### config.mk
export PLATFORM = ihp-sg13g2
export DESIGN_NAME = picoblaze_io_bank_flat
export DESIGN_NICKNAME = d
export VERILOG_FILES = /design/src/rtl/picoblaze_io_pkg.sv /design/src/rtl/picoblaze_io_bank_if.sv /design/src/rtl/picoblaze_io_timer.sv /design/src/rtl/picoblaze_io_bank.sv /design/src/flat_wrapper.sv
export SDC_FILE = /design/constraint.sdc
export NUM_CORES = 1
export LEC_CHECK = 0
export BUFFER_PORTS_ARGS = -buffer_cell sg13g2_buf_4
export CORE_AREA = 18 18 229 232
export CTS_CLUSTER_DIAMETER = 60
export DETAILED_ROUTE_END_ITERATION = 7
export DIE_AREA = 0 0 247 250
export GPL_TIMING_DRIVEN = 0
export PLACE_DENSITY = 0.56
export SLEW_MARGIN = 20
export SYNTH_ARGS = -nofsm -noshare
export SYNTH_HDL_FRONTEND = slang
export SYNTH_SLANG_ARGS = --single-unit
### constraint.sdc
create_clock -name clk -period 2.9 [get_ports clk]
set_input_delay 0.435 -clock clk [delete_from_list [all_inputs] [get_ports clk]]
set_output_delay 0.435 -clock clk [all_outputs]
set_load 0.005 [all_outputs]
### src/rtl/picoblaze_io_pkg.sv
// Shared definitions for the PicoBlaze I/O bank: data and timer widths, timer
// register offsets, CTRL bit positions and the STATUS layout.
package picoblaze_io_pkg;

  localparam int unsigned DATA_W = 8;
  localparam int unsigned TMR_W  = 24;

  // Timer register offsets relative to TMR_BASE
  localparam logic [1:0] TMR_OFS_RL0  = 2'd0;
  localparam logic [1:0] TMR_OFS_RL1  = 2'd1;
  localparam logic [1:0] TMR_OFS_RL2  = 2'd2;
  localparam logic [1:0] TMR_OFS_CTRL = 2'd3;

  // CTRL write bits
  localparam int unsigned CTRL_EN_BIT      = 0;
  localparam int unsigned CTRL_COMMIT_BIT  = 1;
  localparam int unsigned CTRL_CLR_OVR_BIT = 2;

  // Timer register write request from the address decoder
  typedef struct packed {
    logic              we;
    logic [1:0]        ofs;
    logic [DATA_W-1:0] data;
  } tmr_wr_t;

  // Timer status flags; field order is the STATUS bit order (ovr=2, irq=1, en=0)
  typedef struct packed {
    logic ovr;
    logic irq;
    logic en;
  } tmr_stat_t;

  function automatic logic [DATA_W-1:0] status_byte(input tmr_stat_t s);
    return {5'b0_0000, s};
  endfunction

endpackage

### src/rtl/picoblaze_io_bank_if.sv
// PicoBlaze port bus. master = processor side, slave = I/O bank side.
//   port_id/out_port/write_strobe/read_strobe : processor -> bank
//   in_port                                   : registered read data
//   interrupt/interrupt_ack                   : level request and acknowledge
interface picoblaze_io_bank_if;
  import picoblaze_io_pkg::*;

  logic [DATA_W-1:0] port_id;
  logic              write_strobe;
  logic [DATA_W-1:0] out_port;
  logic              read_strobe;
  logic [DATA_W-1:0] in_port;
  logic              interrupt;
  logic              interrupt_ack;

  modport master (
    output port_id, write_strobe, out_port, read_strobe, interrupt_ack,
    input  in_port, interrupt
  );

  modport slave (
    input  port_id, write_strobe, out_port, read_strobe, interrupt_ack,
    output in_port, interrupt
  );

endinterface

### src/rtl/picoblaze_io_timer.sv
// Periodic timer with staged/active reload, level interrupt and sticky overrun.
//   clk, reset_n : clock, synchronous active-low reset
//   wr_i         : decoded write to a timer register (offset + data)
//   ack_i        : interrupt acknowledge strobe
//   staged_o     : staged reload value (for read-back)
//   stat_o       : registered enable / interrupt / overrun flags
module picoblaze_io_timer
  import picoblaze_io_pkg::*;
#(
  parameter logic [TMR_W-1:0] RESET_RELOAD = '1
) (
  input  logic             clk,
  input  logic             reset_n,
  input  tmr_wr_t          wr_i,
  input  logic             ack_i,
  output logic [TMR_W-1:0] staged_o,
  output tmr_stat_t        stat_o
);

  logic [TMR_W-1:0] staged_q, staged_d;
  logic [TMR_W-1:0] active_q, active_d;
  logic [TMR_W-1:0] cnt_q, cnt_d;
  logic             en_q, en_d;
  logic             irq_q, irq_d;
  logic             ovr_q, ovr_d;
  logic             ctrl_wr_c, commit_c, clr_ovr_c, tick_c;

  // State registers
  always_ff @(posedge clk) begin
    if (!reset_n) begin
      staged_q <= RESET_RELOAD;
      active_q <= RESET_RELOAD;
      cnt_q    <= RESET_RELOAD;
      en_q     <= 1'b1;
      irq_q    <= 1'b0;
      ovr_q    <= 1'b0;
    end else begin
      staged_q <= staged_d;
      active_q <= active_d;
      cnt_q    <= cnt_d;
      en_q     <= en_d;
      irq_q    <= irq_d;
      ovr_q    <= ovr_d;
    end
  end

  // Register writes, countdown, tick, interrupt and overrun
  always_comb begin
    staged_d = staged_q;
    active_d = active_q;
    cnt_d    = cnt_q;
    en_d     = en_q;
    irq_d    = irq_q;
    ovr_d    = ovr_q;
    tick_c   = 1'b0;

    ctrl_wr_c = wr_i.we && (wr_i.ofs == TMR_OFS_CTRL);
    commit_c  = ctrl_wr_c && wr_i.data[CTRL_COMMIT_BIT];
    clr_ovr_c = ctrl_wr_c && wr_i.data[CTRL_CLR_OVR_BIT];

    if (wr_i.we) begin
      case (wr_i.ofs)
        TMR_OFS_RL0:  staged_d[7:0]   = wr_i.data;
        TMR_OFS_RL1:  staged_d[15:8]  = wr_i.data;
        TMR_OFS_RL2:  staged_d[23:16] = wr_i.data;
        TMR_OFS_CTRL: en_d            = wr_i.data[CTRL_EN_BIT];
        default:      ;
      endcase
    end

    // A commit overrides the countdown, including the cycle that would tick
    if (commit_c) begin
      active_d = staged_q;
      cnt_d    = staged_q;
    end else if (en_q) begin
      if (cnt_q == '0) begin
        tick_c = 1'b1;
        cnt_d  = active_q;
      end else begin
        cnt_d = cnt_q - TMR_W'(1);
      end
    end

    // Set wins over clear for both flags
    if (clr_ovr_c)                  ovr_d = 1'b0;
    if (tick_c && irq_q && !ack_i)  ovr_d = 1'b1;
    if (ack_i)                      irq_d = 1'b0;
    if (tick_c)                     irq_d = 1'b1;
  end

  assign staged_o   = staged_q;
  assign stat_o.ovr = ovr_q;
  assign stat_o.irq = irq_q;
  assign stat_o.en  = en_q;

endmodule

### src/rtl/picoblaze_io_bank.sv
// PicoBlaze I/O bank: output registers, synchronized input ports, a periodic
// interrupt timer and the registered read mux, all fully address-decoded.
//   clk, reset_n : clock, synchronous active-low reset
//   bus          : PicoBlaze port bus (slave side)
//   in_data      : NUM_IN asynchronous 8-bit input ports, port i at [8i+7:8i]
//   out_data     : NUM_OUT 8-bit output registers, register i at [8i+7:8i]
module picoblaze_io_bank
  import picoblaze_io_pkg::*;
#(
  parameter int unsigned CLK_FREQ_HZ = 250000,
  parameter int unsigned NUM_OUT     = 4,
  parameter int unsigned NUM_IN      = 2,
  parameter logic [7:0]  OUT_BASE    = 8'h10,
  parameter logic [7:0]  IN_BASE     = 8'h00,
  parameter logic [7:0]  TMR_BASE    = 8'hF0
) (
  input  logic                  clk,
  input  logic                  reset_n,
  picoblaze_io_bank_if.slave    bus,
  input  logic [NUM_IN*8-1:0]   in_data,
  output logic [NUM_OUT*8-1:0]  out_data
);

  localparam logic [TMR_W-1:0] RESET_RELOAD = TMR_W'(CLK_FREQ_HZ - 1);

  logic [NUM_OUT*8-1:0] out_q, out_d;
  logic [NUM_IN*8-1:0]  sync1_q, sync2_q;
  logic [DATA_W-1:0]    in_port_q, in_port_d;
  logic [DATA_W-1:0]    tmr_ofs_c;
  logic                 tmr_hit_c;
  tmr_wr_t              tmr_wr_c;
  logic [TMR_W-1:0]     staged;
  tmr_stat_t            stat;
  logic                 unused_c;

  // Reads are decoded every cycle regardless of the strobe
  assign unused_c = bus.read_strobe;

  // Timer window match; 8-bit wrap keeps the decode exact for any base
  assign tmr_ofs_c = DATA_W'(bus.port_id - TMR_BASE);
  assign tmr_hit_c = (tmr_ofs_c < DATA_W'(4));

  assign tmr_wr_c.we   = bus.write_strobe && tmr_hit_c;
  assign tmr_wr_c.ofs  = tmr_ofs_c[1:0];
  assign tmr_wr_c.data = bus.out_port;

  picoblaze_io_timer #(
    .RESET_RELOAD (RESET_RELOAD)
  ) u_timer (
    .clk      (clk),
    .reset_n  (reset_n),
    .wr_i     (tmr_wr_c),
    .ack_i    (bus.interrupt_ack),
    .staged_o (staged),
    .stat_o   (stat)
  );

  // Output register writes
  always_comb begin
    out_d = out_q;
    if (bus.write_strobe) begin
      for (int unsigned i = 0; i < NUM_OUT; i++) begin
        if (bus.port_id == 8'(32'(OUT_BASE) + i)) out_d[i*8 +: 8] = bus.out_port;
      end
    end
  end

  // Read mux: synchronized inputs, output register read-back, timer registers
  always_comb begin
    in_port_d = '0;
    for (int unsigned i = 0; i < NUM_IN; i++) begin
      if (bus.port_id == 8'(32'(IN_BASE) + i)) in_port_d = sync2_q[i*8 +: 8];
    end
    for (int unsigned i = 0; i < NUM_OUT; i++) begin
      if (bus.port_id == 8'(32'(OUT_BASE) + i)) in_port_d = out_q[i*8 +: 8];
    end
    if (tmr_hit_c) begin
      case (tmr_ofs_c[1:0])
        TMR_OFS_RL0:  in_port_d = staged[7:0];
        TMR_OFS_RL1:  in_port_d = staged[15:8];
        TMR_OFS_RL2:  in_port_d = staged[23:16];
        TMR_OFS_CTRL: in_port_d = status_byte(stat);
        default:      ;
      endcase
    end
  end

  always_ff @(posedge clk) begin
    if (!reset_n) begin
      out_q     <= '0;
      sync1_q   <= '0;
      sync2_q   <= '0;
      in_port_q <= '0;
    end else begin
      out_q     <= out_d;
      sync1_q   <= in_data;
      sync2_q   <= sync1_q;
      in_port_q <= in_port_d;
    end
  end

  assign out_data      = out_q;
  assign bus.in_port   = in_port_q;
  assign bus.interrupt = stat.irq;

endmodule
### src/flat_wrapper.sv
// flat-port wrapper written by rule: the top's interface ports become plain ports
module picoblaze_io_bank_flat import picoblaze_io_pkg::*;
#(
  parameter int unsigned CLK_FREQ_HZ = 250000,
  parameter int unsigned NUM_OUT     = 4,
  parameter int unsigned NUM_IN      = 2,
  parameter logic [7:0]  OUT_BASE    = 8'h10,
  parameter logic [7:0]  IN_BASE     = 8'h00,
  parameter logic [7:0]  TMR_BASE    = 8'hF0
)
  (clk, reset_n, in_data, out_data, bus_port_id, bus_write_strobe, bus_out_port, bus_read_strobe, bus_interrupt_ack, bus_in_port, bus_interrupt);
  picoblaze_io_bank_if bus_i ();
  input  logic clk;
  input  logic reset_n;
  input  logic [NUM_IN*8-1:0] in_data;
  output logic [NUM_OUT*8-1:0] out_data;
  input wire logic [$bits(bus_i.port_id)-1:0] bus_port_id;
  input wire logic [$bits(bus_i.write_strobe)-1:0] bus_write_strobe;
  input wire logic [$bits(bus_i.out_port)-1:0] bus_out_port;
  input wire logic [$bits(bus_i.read_strobe)-1:0] bus_read_strobe;
  input wire logic [$bits(bus_i.interrupt_ack)-1:0] bus_interrupt_ack;
  output wire logic [$bits(bus_i.in_port)-1:0] bus_in_port;
  output wire logic [$bits(bus_i.interrupt)-1:0] bus_interrupt;
  assign bus_i.port_id = bus_port_id;
  assign bus_i.write_strobe = bus_write_strobe;
  assign bus_i.out_port = bus_out_port;
  assign bus_i.read_strobe = bus_read_strobe;
  assign bus_i.interrupt_ack = bus_interrupt_ack;
  assign bus_in_port = bus_i.in_port;
  assign bus_interrupt = bus_i.interrupt;
  picoblaze_io_bank #(.CLK_FREQ_HZ(CLK_FREQ_HZ), .NUM_OUT(NUM_OUT), .NUM_IN(NUM_IN), .OUT_BASE(OUT_BASE), .IN_BASE(IN_BASE), .TMR_BASE(TMR_BASE)) u_core (.clk(clk), .reset_n(reset_n), .bus(bus_i), .in_data(in_data), .out_data(out_data));
endmodule
==> impl_metrics.csv, run 1 <==
group,metric,value,unit
route,firstDrtPassIters,5,
timing,maxSlewViolCount,0,
route,vias,6171,
worst_setup_path,cp_slowest_cell,"buf_1",
pwr,p_comb_frac,0.029,
clocking,cts.sinks,147,
route,drc,0,
route,metal3_length,14.2,mm
floorplan,die_h,250,um
floorplan,boundaryPins,78,
route,drt-vias-per-instance,5.72,
floorplan,tapCellCount,0,
clocking,ctsRootBufferMaster,"buf_8",
global_routing,grt.overflow.total,0,
pwr,p_leak,1810,nW
worst_setup_path,cp_top_family,"buffers and inverters",
route,wl_per_cell,30.2,um
timing,tightest_slew,527,ps
global_routing,antenna_found_initial,0,
job,cap_viol_max_count,0,
route,wl,32.6,mm
clocking,numCtsBuffers,49,
layout,num_antenna_cells,0,
synth,synth_area_per_cell,17.3,um2
route,wl_metal2,16.9,mm
timing,drv_fanout,1,
pwr,clkPwrFrac,0.454,
place,dp.cells,1016,
place,placement.io_buffers,64,
place,post-dp-hpwl,25.2,mm
clocking,clkLatencyLatePin,380,ps
global_routing,grtUsageTotal,0.0710,
synth,netlist_area,13200,um2
worst_setup_path,reg2reg_depth,7,
route,ant_nets,0,
global_routing,grt_pass1_vias,6377,
timing,period_needed,1840,ps
worst_setup_path,crit_fanout,8,
worst_setup_path,cpMostUsedCell,"buf_1",
worst_setup_path,crit_chain,"buf_2, buf_1, buf_1, buf_1, buf_2, buf_1, mux4_1, a221oi_1, nor2_1",
clocking,cts_setup_buffers,0,
worst_setup_path,critPathBufInv,6,
hold_path,holdCritPathClass,"in -> reg",
global_routing,grt_pass1_wl,48.2,mm
timing,finalCritPeriodShare,0.636,
floorplan,die_x,247,um
worst_setup_path,r2r_slack,1170,ps
worst_setup_path,critPathKind,"in -> reg",
hold_path,hold_path_depth,2,
pwr,switching_share,0.161,
pwr,power_density,309,nW/um2
worst_setup_path,cp-end-kind,"flip-flop",
layout,drive_above_1_share,0.133,
timing,setup_tns,0,ps
synth,ys_ff_latch,147,
timing,timing.final.ws_setup,1060,ps
synth,synth_cell_types,34,
timing,hold_viol,0,
synth,yosys.area.top_type,"dfrbpq_1",
worst_setup_path,slowest_delay,280,ps
floorplan,start_util,0.296,
synth,synth_seq_area_share,0.545,
pwr,sequentialPowerShare,0.516,
timing,slew_headroom,0.790,
timing,setup_viol,0,
floorplan,core,44600,um2
floorplan,dieArea,61800,um2
synth,synthFlopType,"dfrbpq_1",
clocking,cts_hold_buffers,0,
clocking,cts_repair_resize_count,0,
timing,max_freq,542,MHz
layout,syn_to_final_growth,29.2,%
synth,ys_top_cells_by_area,"dfrbpq_1 55%, nand2_1 5.4%, a21oi_1 5.3%",
clocking,ctsHtreeMaxLevel,5,
clocking,cts_tree,"built",
route,first_iter_violations,332,
synth,synth_cells,765,
pwr,ir_worst_vdd,4.95,mV
worst_setup_path,startpoint_type,"input pin",
status,violations,"max-fanout violations",
worst_setup_path,arrival,2100,ps
pwr,switchingPower,851,uW
route,wl_metal4,1.43,mm
synth,yosys.area.top_type_share,0.545,
status,outcome,"finished with violations",
layout,final_cells,1078,
pwr,power.internal,4.42,mW
global_routing,grt_max_degree,17,
clocking,clk_pin_slew,30,ps
timing,clock-skew-final,8.73,ps
layout,layout.nets,1104,
timing,rsz0062_at_grt,"false",
clocking,clockBufferDepth,3,
worst_setup_path,cp.required,3150,ps
place,dp_slack,677,ps
worst_setup_path,critical_path_depth,9,
place,routabilityCongestion,0.522,
floorplan,rows,56,
synth,yosysWarningCount,1,
[routing by layer]
metal | track usage | part of all wire | vias up
Metal1 | - | - | 3216
Metal3 | 0.111 | 0.44 | 152
Metal5 | 0 | 0.00049 | -
Metal4 | 0.00229 | 0.044 | 2
Metal2 | 0.179 | 0.52 | 2801
[kinds of logic (layout without fill, tap and decap cells)]
logic type | count (synthesis) | in the layout | share of synthesized area
DFF | 147 | 147 | 0.545
AOI/OAI and AO/OA | 180 | 180 | 0.133
buffers and inverters | 85 | 252 | 0.0506
muxes | 32 | 32 | 0.0515
xor gates and xnor gates | 9 | 9 | 0.00989
and+or+nand+nor | 311 | 311 | 0.209
other | 1 | 147 | 0.000550
[cell type report]
cell class | count | area (um2)
tie cells | 147 | 1070
repair buffers | 105 | 1230
clock buffers | 49 | 1500
inverters | 19 | 103
clock inverters | 13 | 70.8
plain buffers | 66 | 564
fillers | 2837 | 27500
multi-input cells | 532 | 5330
flip-flops and latches | 147 | 7200
[state kept, by name (all words and copies together) (netlist names)]
name,count
u_core.bus.in_port,8
u_core.out_data,32
u_core.sync1_q,16
u_core.sync2_q,16
u_core.u_timer.active_q,24
u_core.u_timer.cnt_q,24
u_core.u_timer.en_q,1
u_core.u_timer.irq_q,1
u_core.u_timer.ovr_q,1
u_core.u_timer.staged_o,24
[final timing paths]
check	startpoint	to
setup / recovery	bus_port_id[1]	u_core.bus.in_port[1]$_SDFF_PN0_
hold / removal	in_data[3]	u_core.sync1_q[3]$_SDFF_PN0_
setup reg to reg	u_core.u_timer.en_q$_SDFFE_PN1P_	u_core.u_timer.cnt_q[19]$_SDFFE_PN0P_
hold reg to reg	u_core.sync1_q[14]$_SDFF_PN0_	u_core.sync2_q[14]$_SDFF_PN0_
[synth_stat cells, types with 8 or more instances]
cell,count
dfrbpq_1,147
nand2_1,98
a21oi_1,77
o21ai_1,68
and2_1,61
buf_1,45
nand3_1,29
mux2_1,27
nor2_1,24
nand2b_1,20
inv_1,19
nor2b_1,18
nor3_1,17
a21o_1,15
buf_2,14
a22oi_1,11
a221oi_1,9
or2_1,9
xnor2_1,8
[power by group through the flow]
stage	clock network [mW]	registers [mW]	logic (mW)
3_5_place_dp	0	2.74	0.152
2_1_floorplan	0	2.74	0.0885
5_1_grt	2.52	2.72	0.172
3_3_place_gp	0	2.74	0.143
6_report	2.39	2.72	0.154
4_1_cts	2.42	2.72	0.153
[stage by stage]
stage          power (mW)  utilization  area, um2  hold slack [ps]
5_1_grt              5.41        0.383      17100              161
6_report             5.27        0.383      17100              210
3_3_place_gp         2.88        0.341      15200              251
4_1_cts              5.29        0.383      17100              181
2_1_floorplan        2.83            -      14300              249
3_5_place_dp         2.89        0.347      15500              251
[cell usage in the layout, fill, tap and decap left out, types with 15 or more instances in the layout]
cell	count
buf_1	86
nand2b_1	20
buf_4	70
a21o_1	15
nor3_1	17
tiehi	147
nand3_1	29
buf_16	16
nor2_1	24
dfrbpq_1	147
mux2_1	27
o21ai_1	68
nand2_1	98
and2_1	61
buf_8	34
inv_1	32
nor2b_1	18
a21oi_1	77
(Power assumes the default switching activity.)
==> run 2: changes to the inputs <==
--- a/config.mk
+++ b/config.mk
@@ -5,11 +5,12 @@
 export SDC_FILE = /design/constraint.sdc
 export NUM_CORES = 1
 export LEC_CHECK = 0
+export ABC_AREA = 1
 export BUFFER_PORTS_ARGS = -buffer_cell sg13g2_buf_4
-export CORE_AREA = 18 18 229 232
+export CORE_AREA = 18 18 227 230
 export CTS_CLUSTER_DIAMETER = 60
 export DETAILED_ROUTE_END_ITERATION = 7
-export DIE_AREA = 0 0 247 250
+export DIE_AREA = 0 0 245 248
 export GPL_TIMING_DRIVEN = 0
 export PLACE_DENSITY = 0.56
 export SLEW_MARGIN = 20
==> constraint.sdc (replaced) <==
create_clock -name clk -period 1.7 [get_ports clk]
set_input_delay 0.255 -clock clk [delete_from_list [all_inputs] [get_ports clk]]
set_output_delay 0.255 -clock clk [all_outputs]
set_load 0.005 [all_outputs]
==> run 2 against run 1 <==
  * The flow still finishes with violations (max-fanout violations)
  * Clock power rose by 70%
  * Setup slack got worse by 860 ps
  * Core utilization rose by 1.1 points
  * Register-to-register slack got worse by 970 ps
  * Final cell count rose by 7.9%
  * Sequential power rose by 71%
  * Critical path depth rose by 3
  * Hold slack got worse by 180 ps
  * Power rose by 70%
  * Wire length fell by 5.4%
==> impl_metrics.csv, run 2 <==
group,metric,value,unit
status,outcome,"finished with violations",
status,violations,"max-fanout violations",
worst_setup_path,cpMostUsedCell,"nand2_1",
route,drc,0,
clocking,clkLatencyLatePin,370,ps
pwr,sequentialPowerShare,0.518,
synth,synth_cells,836,
synth,synth_common_cells,"147 x dfrbpq_1, 144 x nand2_1, 115 x inv_1",
timing,setup_tns,0,ps
synth,netlist_area,12900,um2
layout,layout.nets,1189,
floorplan,die_h,248,um
global_routing,metal4_usage,0,
timing,hold_viol,0,
worst_setup_path,cp-end-kind,"flip-flop",
worst_setup_path,critPathKind,"reg -> reg",
place,post-dp-hpwl,24.3,mm
global_routing,grt_pass1_wl,45.9,mm
layout,num_antenna_cells,0,
route,ant_nets,0,
clocking,cts_tree,"built",
pwr,power.internal,7.53,mW
worst_setup_path,crit_chain,"inv_1, nand2_1, nor2_1, nand2_1, nor2_2, buf_4, buf_1, nand3_1, nor2_1, nand2_1, nand2_1, a21oi_1",
synth,yosys.area.top_type_share,0.557,
route,first_iter_violations,335,
global_routing,grtUsageTotal,0.0678,
synth,yosysMostFrequentCell,"dfrbpq_1",
clocking,cts.sinks,147,
pwr,p_leak,1740,nW
hold_path,holdCritPathClass,"in -> reg",
global_routing,grt_max_degree,17,
route,vias,6235,
worst_setup_path,cp.required,1940,ps
floorplan,start_util,0.299,
place,dp_slack,-280,ps
route,wl_per_cell,26.5,um
synth,ys_ff_latch,147,
worst_setup_path,arrival,1740,ps
synth,synthFlopType,"dfrbpq_1",
job,cap_viol_max_count,0,
synth,synth_cell_types,30,
place,dp.cells,1089,
pwr,fin_total_pwr,8.97,mW
place,routabilityCongestion,0.522,
clocking,clockBufferDepth,3,
pwr,power_density,527,nW/um2
clocking,numCtsBuffers,49,
layout,fin_area,17000,um2
global_routing,antenna_found_initial,0,
pwr,switchingPower,1.43,mW
synth,synth_area_per_cell,15.5,um2
synth,synth_seq_area_share,0.557,
place,placement.io_buffers,69,
global_routing,grt_pass1_vias,6304,
worst_setup_path,startpoint_type,"flip-flop",
route,drt-vias-per-instance,5.36,
layout,fill_cells,2739,
place,dpl_cell_area,15300,um2
route,wl,30.8,mm
worst_setup_path,r2r_slack,200,ps
worst_setup_path,slowest_delay,190,ps
timing,slew_headroom,0.879,
global_routing,top_usage_layer,"Metal2",
layout,drive_above_1_share,0.144,
clocking,ctsHtreeMaxLevel,5,
timing,setup_viol,0,
layout,final_cells,1163,
floorplan,dieArea,60800,um2
timing,clock-skew-final,6.20,ps
synth,yosys.area.top_type,"dfrbpq_1",
timing,max_freq,666,MHz
timing,period_needed,1500,ps
synth,yosysWarningCount,1,
timing,timing.final.ws_setup,198,ps
timing,tightest_slew,303,ps
global_routing,grt.overflow.total,0,
timing,maxSlewViolCount,0,
route,firstDrtPassIters,4,
layout,largest_reg_flops,32,
pwr,ir_worst_vdd,9.08,mV
layout,syn_to_final_growth,31.7,%
worst_setup_path,cp_slowest_cell,"dfrbpq_1",
global_routing,grt.metal3_usage,0.110,
global_routing,use_metal2,0.167,
pwr,clkPwrFrac,0.453,
pwr,switching_share,0.160,
timing,finalCritPeriodShare,0.884,
floorplan,rows,55,
pwr,p_comb_frac,0.029,
floorplan,core,43300,um2
timing,drv_fanout,1,
clocking,clk_pin_slew,30,ps
floorplan,tapCellCount,0,
floorplan,die_x,245,um
clocking,ctsRootBufferMaster,"buf_8",
synth,ys_top_cells_by_area,"dfrbpq_1 56%, nand2_1 8.1%, a21oi_1 7.6%",
worst_setup_path,crit_fanout,8,
layout,final_cell_mix,"147 x dfrbpq_1, 147 x tiehi, 144 x nand2_1",
timing,rsz0062_at_grt,"false",
floorplan,boundaryPins,78,
## run 2: cell types whose count changed in the layout (fill, tap and decap cells not counted), sizes merged, moves of 8 or more
| cell | previous run | this run |
|---|---|---|
| inv | 32 | 136 |
| and2 | 61 | 3 |
| nand2 | 98 | 156 |
| a21oi | 77 | 109 |
| mux2 | 27 | 0 |
| o21ai | 68 | 94 |
| nor2 | 27 | 51 |
| buf | 220 | 203 |
| nand2b | 20 | 7 |
| dlygate4sd3 | 0 | 10 |
| a221oi | 9 | 0 |
| or2 | 9 | 0 |
| a21o | 15 | 7 |
## run 2: power groups by stage
stage | clock network (mW) | registers [mW] | logic [mW]
2_1_floorplan | 0 | 4.67 | 0.132
3_3_place_gp | 0 | 4.68 | 0.226
3_5_place_dp | 0 | 4.68 | 0.240
4_1_cts | 4.11 | 4.64 | 0.249
5_1_grt | 4.29 | 4.64 | 0.292
6_report | 4.07 | 4.64 | 0.260
## run 2: final cells by class
cell class                      instances  area [um2]  share of cell area
Buffer                                 45         459              0.0270
Clock buffer                           49        1500              0.0884
Clock inverter                         13        70.8             0.00416
Inverter                              123         695              0.0408
Multi-Input combinational cell        520        4570               0.268
Sequential cell                       147        7200               0.423
Tie cell                              147        1070              0.0627
Timing Repair Buffer                  119        1460              0.0858
## run 2: worst paths after layout
kind	start	endpoint	depth (start not counted)
setup / recovery	u_core.u_timer.cnt_q[6]$_SDFFE_PN0P_	u_core.u_timer.cnt_q[23]$_SDFFE_PN0P_	12
hold / removal	in_data[4]	u_core.sync1_q[4]$_SDFF_PN0_	3
setup reg to reg	u_core.u_timer.cnt_q[6]$_SDFFE_PN0P_	u_core.u_timer.cnt_q[23]$_SDFFE_PN0P_	12
hold reg to reg	u_core.sync1_q[7]$_SDFF_PN0_	u_core.sync2_q[7]$_SDFF_PN0_	2
## run 2: layer usage
| layer | vias up | share of wire | wire length [um] |
|---|---|---|---|
| Metal3 | 167 | 0.45 | 13900 |
| Metal2 | 2739 | 0.51 | 15700 |
| Metal5 | - | 0 | 0 |
| Metal4 | 0 | 0.037 | 1130 |
| Metal1 | 3329 | - | - |
## run 2: logic make-up after synthesis
family	share of synthesized area
AO/OA/AOI/OAI	0.164
XOR/XNOR	0.0101
flip-flops	0.557
buffers and inverters	0.0893
AND/OR/NAND/NOR	0.179
other	0.000561
## run 2: critical path: cells and delay by family (launching register included)
family / cells / cell delay [ps]
AOI/OAI and AO/OA: 1 / 60
buffers and inverters: 3 / 360
DFF: 1 / 190
and+or+nand+nor: 8 / 780
## run 2: timing repair
action / CTS / global route
setup buffers: 2 / 0
gates resized for setup: 0 / 2
hold buffers: 6 / 4
setup endpoints to repair: 1 / 4
endpoints found under the hold margin: 6 / 4
## run 2: stage by stage
step | hold slack (ps) | utilization
after floorplan | 241 | -
after global placement | 245 | 0.346
after detailed placement | 243 | 0.352
after CTS | 0.452 | 0.391
after global routing | 2.87 | 0.393
final | 31.6 | 0.393
==> run 3: changes to the inputs <==
--- a/config.mk
+++ b/config.mk
@@ -5,12 +5,12 @@
 export SDC_FILE = /design/constraint.sdc
 export NUM_CORES = 1
 export LEC_CHECK = 0
-export ABC_AREA = 1
 export BUFFER_PORTS_ARGS = -buffer_cell sg13g2_buf_4
-export CORE_AREA = 18 18 227 230
+export CORE_AREA = 18 18 229 232
+export CTS_BUF_LIST = sg13g2_buf_8
 export CTS_CLUSTER_DIAMETER = 60
 export DETAILED_ROUTE_END_ITERATION = 7
-export DIE_AREA = 0 0 245 248
+export DIE_AREA = 0 0 247 250
 export GPL_TIMING_DRIVEN = 0
 export PLACE_DENSITY = 0.56
 export SLEW_MARGIN = 20
==> run 3 against run 2 <==
  * The run still ends with max-fanout violations unresolved
  * Critical path type unchanged
  * Core utilization down 1.7 points
  * Count of clock-buffer cells in the layout unchanged
  * Largest cell class unchanged
  * Die area up 1.6%
  * Setup slack worse by 91 ps
  * First-iteration DRC count up 9.0%
==> impl_metrics.csv, run 3 (synthesis results as in run 1) <==
group,metric,value,unit
timing,setup_tns,0,ps
global_routing,grtUsageTotal,0.0708,
clocking,numCtsBuffers,49,
clocking,cts_tree,"built",
place,dp.cells,1016,
layout,fill_cells,2865,
timing,slew_headroom,0.848,
floorplan,rows,56,
clocking,clkLatencyLatePin,310,ps
route,topRoutingLayerUsed,"Metal5",
layout,drive_above_1_share,0.141,
route,wl_metal4,1.53,mm
layout,largest_reg_flops,32,
route,metal3_length,14.2,mm
status,outcome,"finished with violations",
pwr,power_density,488,nW/um2
global_routing,grt_pass1_vias,6391,
layout,final_cells,1080,
floorplan,boundaryPins,78,
route,wl_metal2,16.8,mm
global_routing,grt.overflow.total,0,
clocking,ctsRootBufferMaster,"buf_8",
route,vias,6238,
worst_setup_path,cpMostUsedCell,"buf_4",
worst_setup_path,cp-end-kind,"flip-flop",
timing,hold_viol,0,
timing,maxSlewViolCount,0,
place,routabilityCongestion,0.522,
worst_setup_path,cp_slowest_cell,"dfrbpq_1",
route,drt-vias-per-instance,5.78,
layout,fin_area,16800,um2
hold_path,holdCritPathClass,"in -> reg",
clocking,cts.sinks,147,
timing,finalCritPeriodShare,0.937,
worst_setup_path,crit_chain,"or4_1, buf_4, or4_1, buf_4, buf_4, buf_1, or3_1, a221oi_1, a21oi_1",
worst_setup_path,slowest_delay,220,ps
place,post-dp-hpwl,25.2,mm
layout,layout.nets,1106,
global_routing,grt_max_degree,17,
timing,tightest_slew,380,ps
floorplan,start_util,0.296,
timing,drv_fanout,1,
route,wl,32.6,mm
route,drc,0,
timing,rsz0062_at_grt,"false",
place,placement.io_buffers,64,
floorplan,core,44600,um2
clocking,clockBufferDepth,3,
pwr,ir_worst_vdd,8.65,mV
clocking,ctsHtreeMaxLevel,5,
timing,setup_viol,0,
clocking,clk_pin_slew,30,ps
timing,clock-skew-final,5.67,ps
global_routing,grt_pass1_wl,48.1,mm
route,ant_nets,0,
worst_setup_path,startpoint_type,"flip-flop",
floorplan,dieArea,61800,um2
layout,final_cell_mix,"147 x dfrbpq_1, 147 x tiehi, 98 x nand2_1",
layout,syn_to_final_growth,26.9,%
worst_setup_path,crit_fanout,8,
layout,num_antenna_cells,0,
floorplan,tapCellCount,0,
worst_setup_path,critPathKind,"reg -> reg",
floorplan,die_x,247,um
worst_setup_path,cp.required,1880,ps
layout,seqCellArea,7200,um2
pwr,fin_total_pwr,8.19,mW
layout,utilization,0.376,
layout,multi_input_area,5350,um2
floorplan,die_h,250,um
timing,max_freq,628,MHz
job,cap_viol_max_count,0,
route,firstDrtPassIters,4,
status,violations,"max-fanout violations",
global_routing,antenna_found_initial,0,
clocking,cts_hold_buffers,0,
pwr,p_leak,1820,nW
place,dpl_cell_area,15500,um2
worst_setup_path,arrival,1770,ps
route,first_iter_violations,365,
timing,period_needed,1590,ps
route,wl_per_cell,30.2,um
## run 3: cell type report
class                           count  area share
Timing Repair Buffer              107      0.0748
Inverter                           19     0.00617
Multi-Input combinational cell    532       0.319
Tie cell                          147      0.0637
Buffer                             66      0.0337
Clock buffer                       49      0.0690
Sequential cell                   147       0.430
Clock inverter                     13     0.00422
## run 3: per-layer routing
layer	vias to the layer above	track usage
Metal5	-	0
Metal4	10	0.00243
Metal3	181	0.112
Metal2	2829	0.176
Metal1	3218	-
## run 3: worst paths after layout
path | slack (ps) | startpoint | end | cells past startpoint
min reg2reg | 260 | u_core.sync1_q[7]$_SDFF_PN0_ | u_core.sync2_q[7]$_SDFF_PN0_ | 1
max | 110 | u_core.u_timer.cnt_q[1]$_SDFFE_PN1P_ | u_core.u_timer.cnt_q[17]$_SDFFE_PN1P_ | 9
min | 100 | in_data[0] | u_core.sync1_q[0]$_SDFF_PN0_ | 2
max reg2reg | 110 | u_core.u_timer.cnt_q[1]$_SDFFE_PN1P_ | u_core.u_timer.cnt_q[17]$_SDFFE_PN1P_ | 9
## run 3: power by group
part           switching (mW)  internal, mW  total (mW)
sequential             0.0135          4.63        4.64
combinational           0.169        0.0930       0.262
clock                    1.15          2.13        3.28
total                    1.33          6.85        8.19
## run 3: worst max-delay path, delay by kind of cell, from the launching register on
| family | cells | cell delay [ps] |
|---|---|---|
| flops | 1 | 220 |
| buf+inv | 4 | 450 |
| simple gates | 3 | 600 |
| compound gates | 2 | 210 |
## run 3: repair_timing
action                     4_1_cts  5_1_grt
setup endpoints to repair        5       22
gates resized for setup          2        7
pin swaps                        0        1
setup buffers                    0        2
## run 3: metrics by stage
stage	worst slack (ps)	hold slack, ps
2_1_floorplan	402	249
4_1_cts	6.63	72.0
5_1_grt	23.2	59.2
3_5_place_dp	-343	251
3_3_place_gp	124	251
6_report	107	100
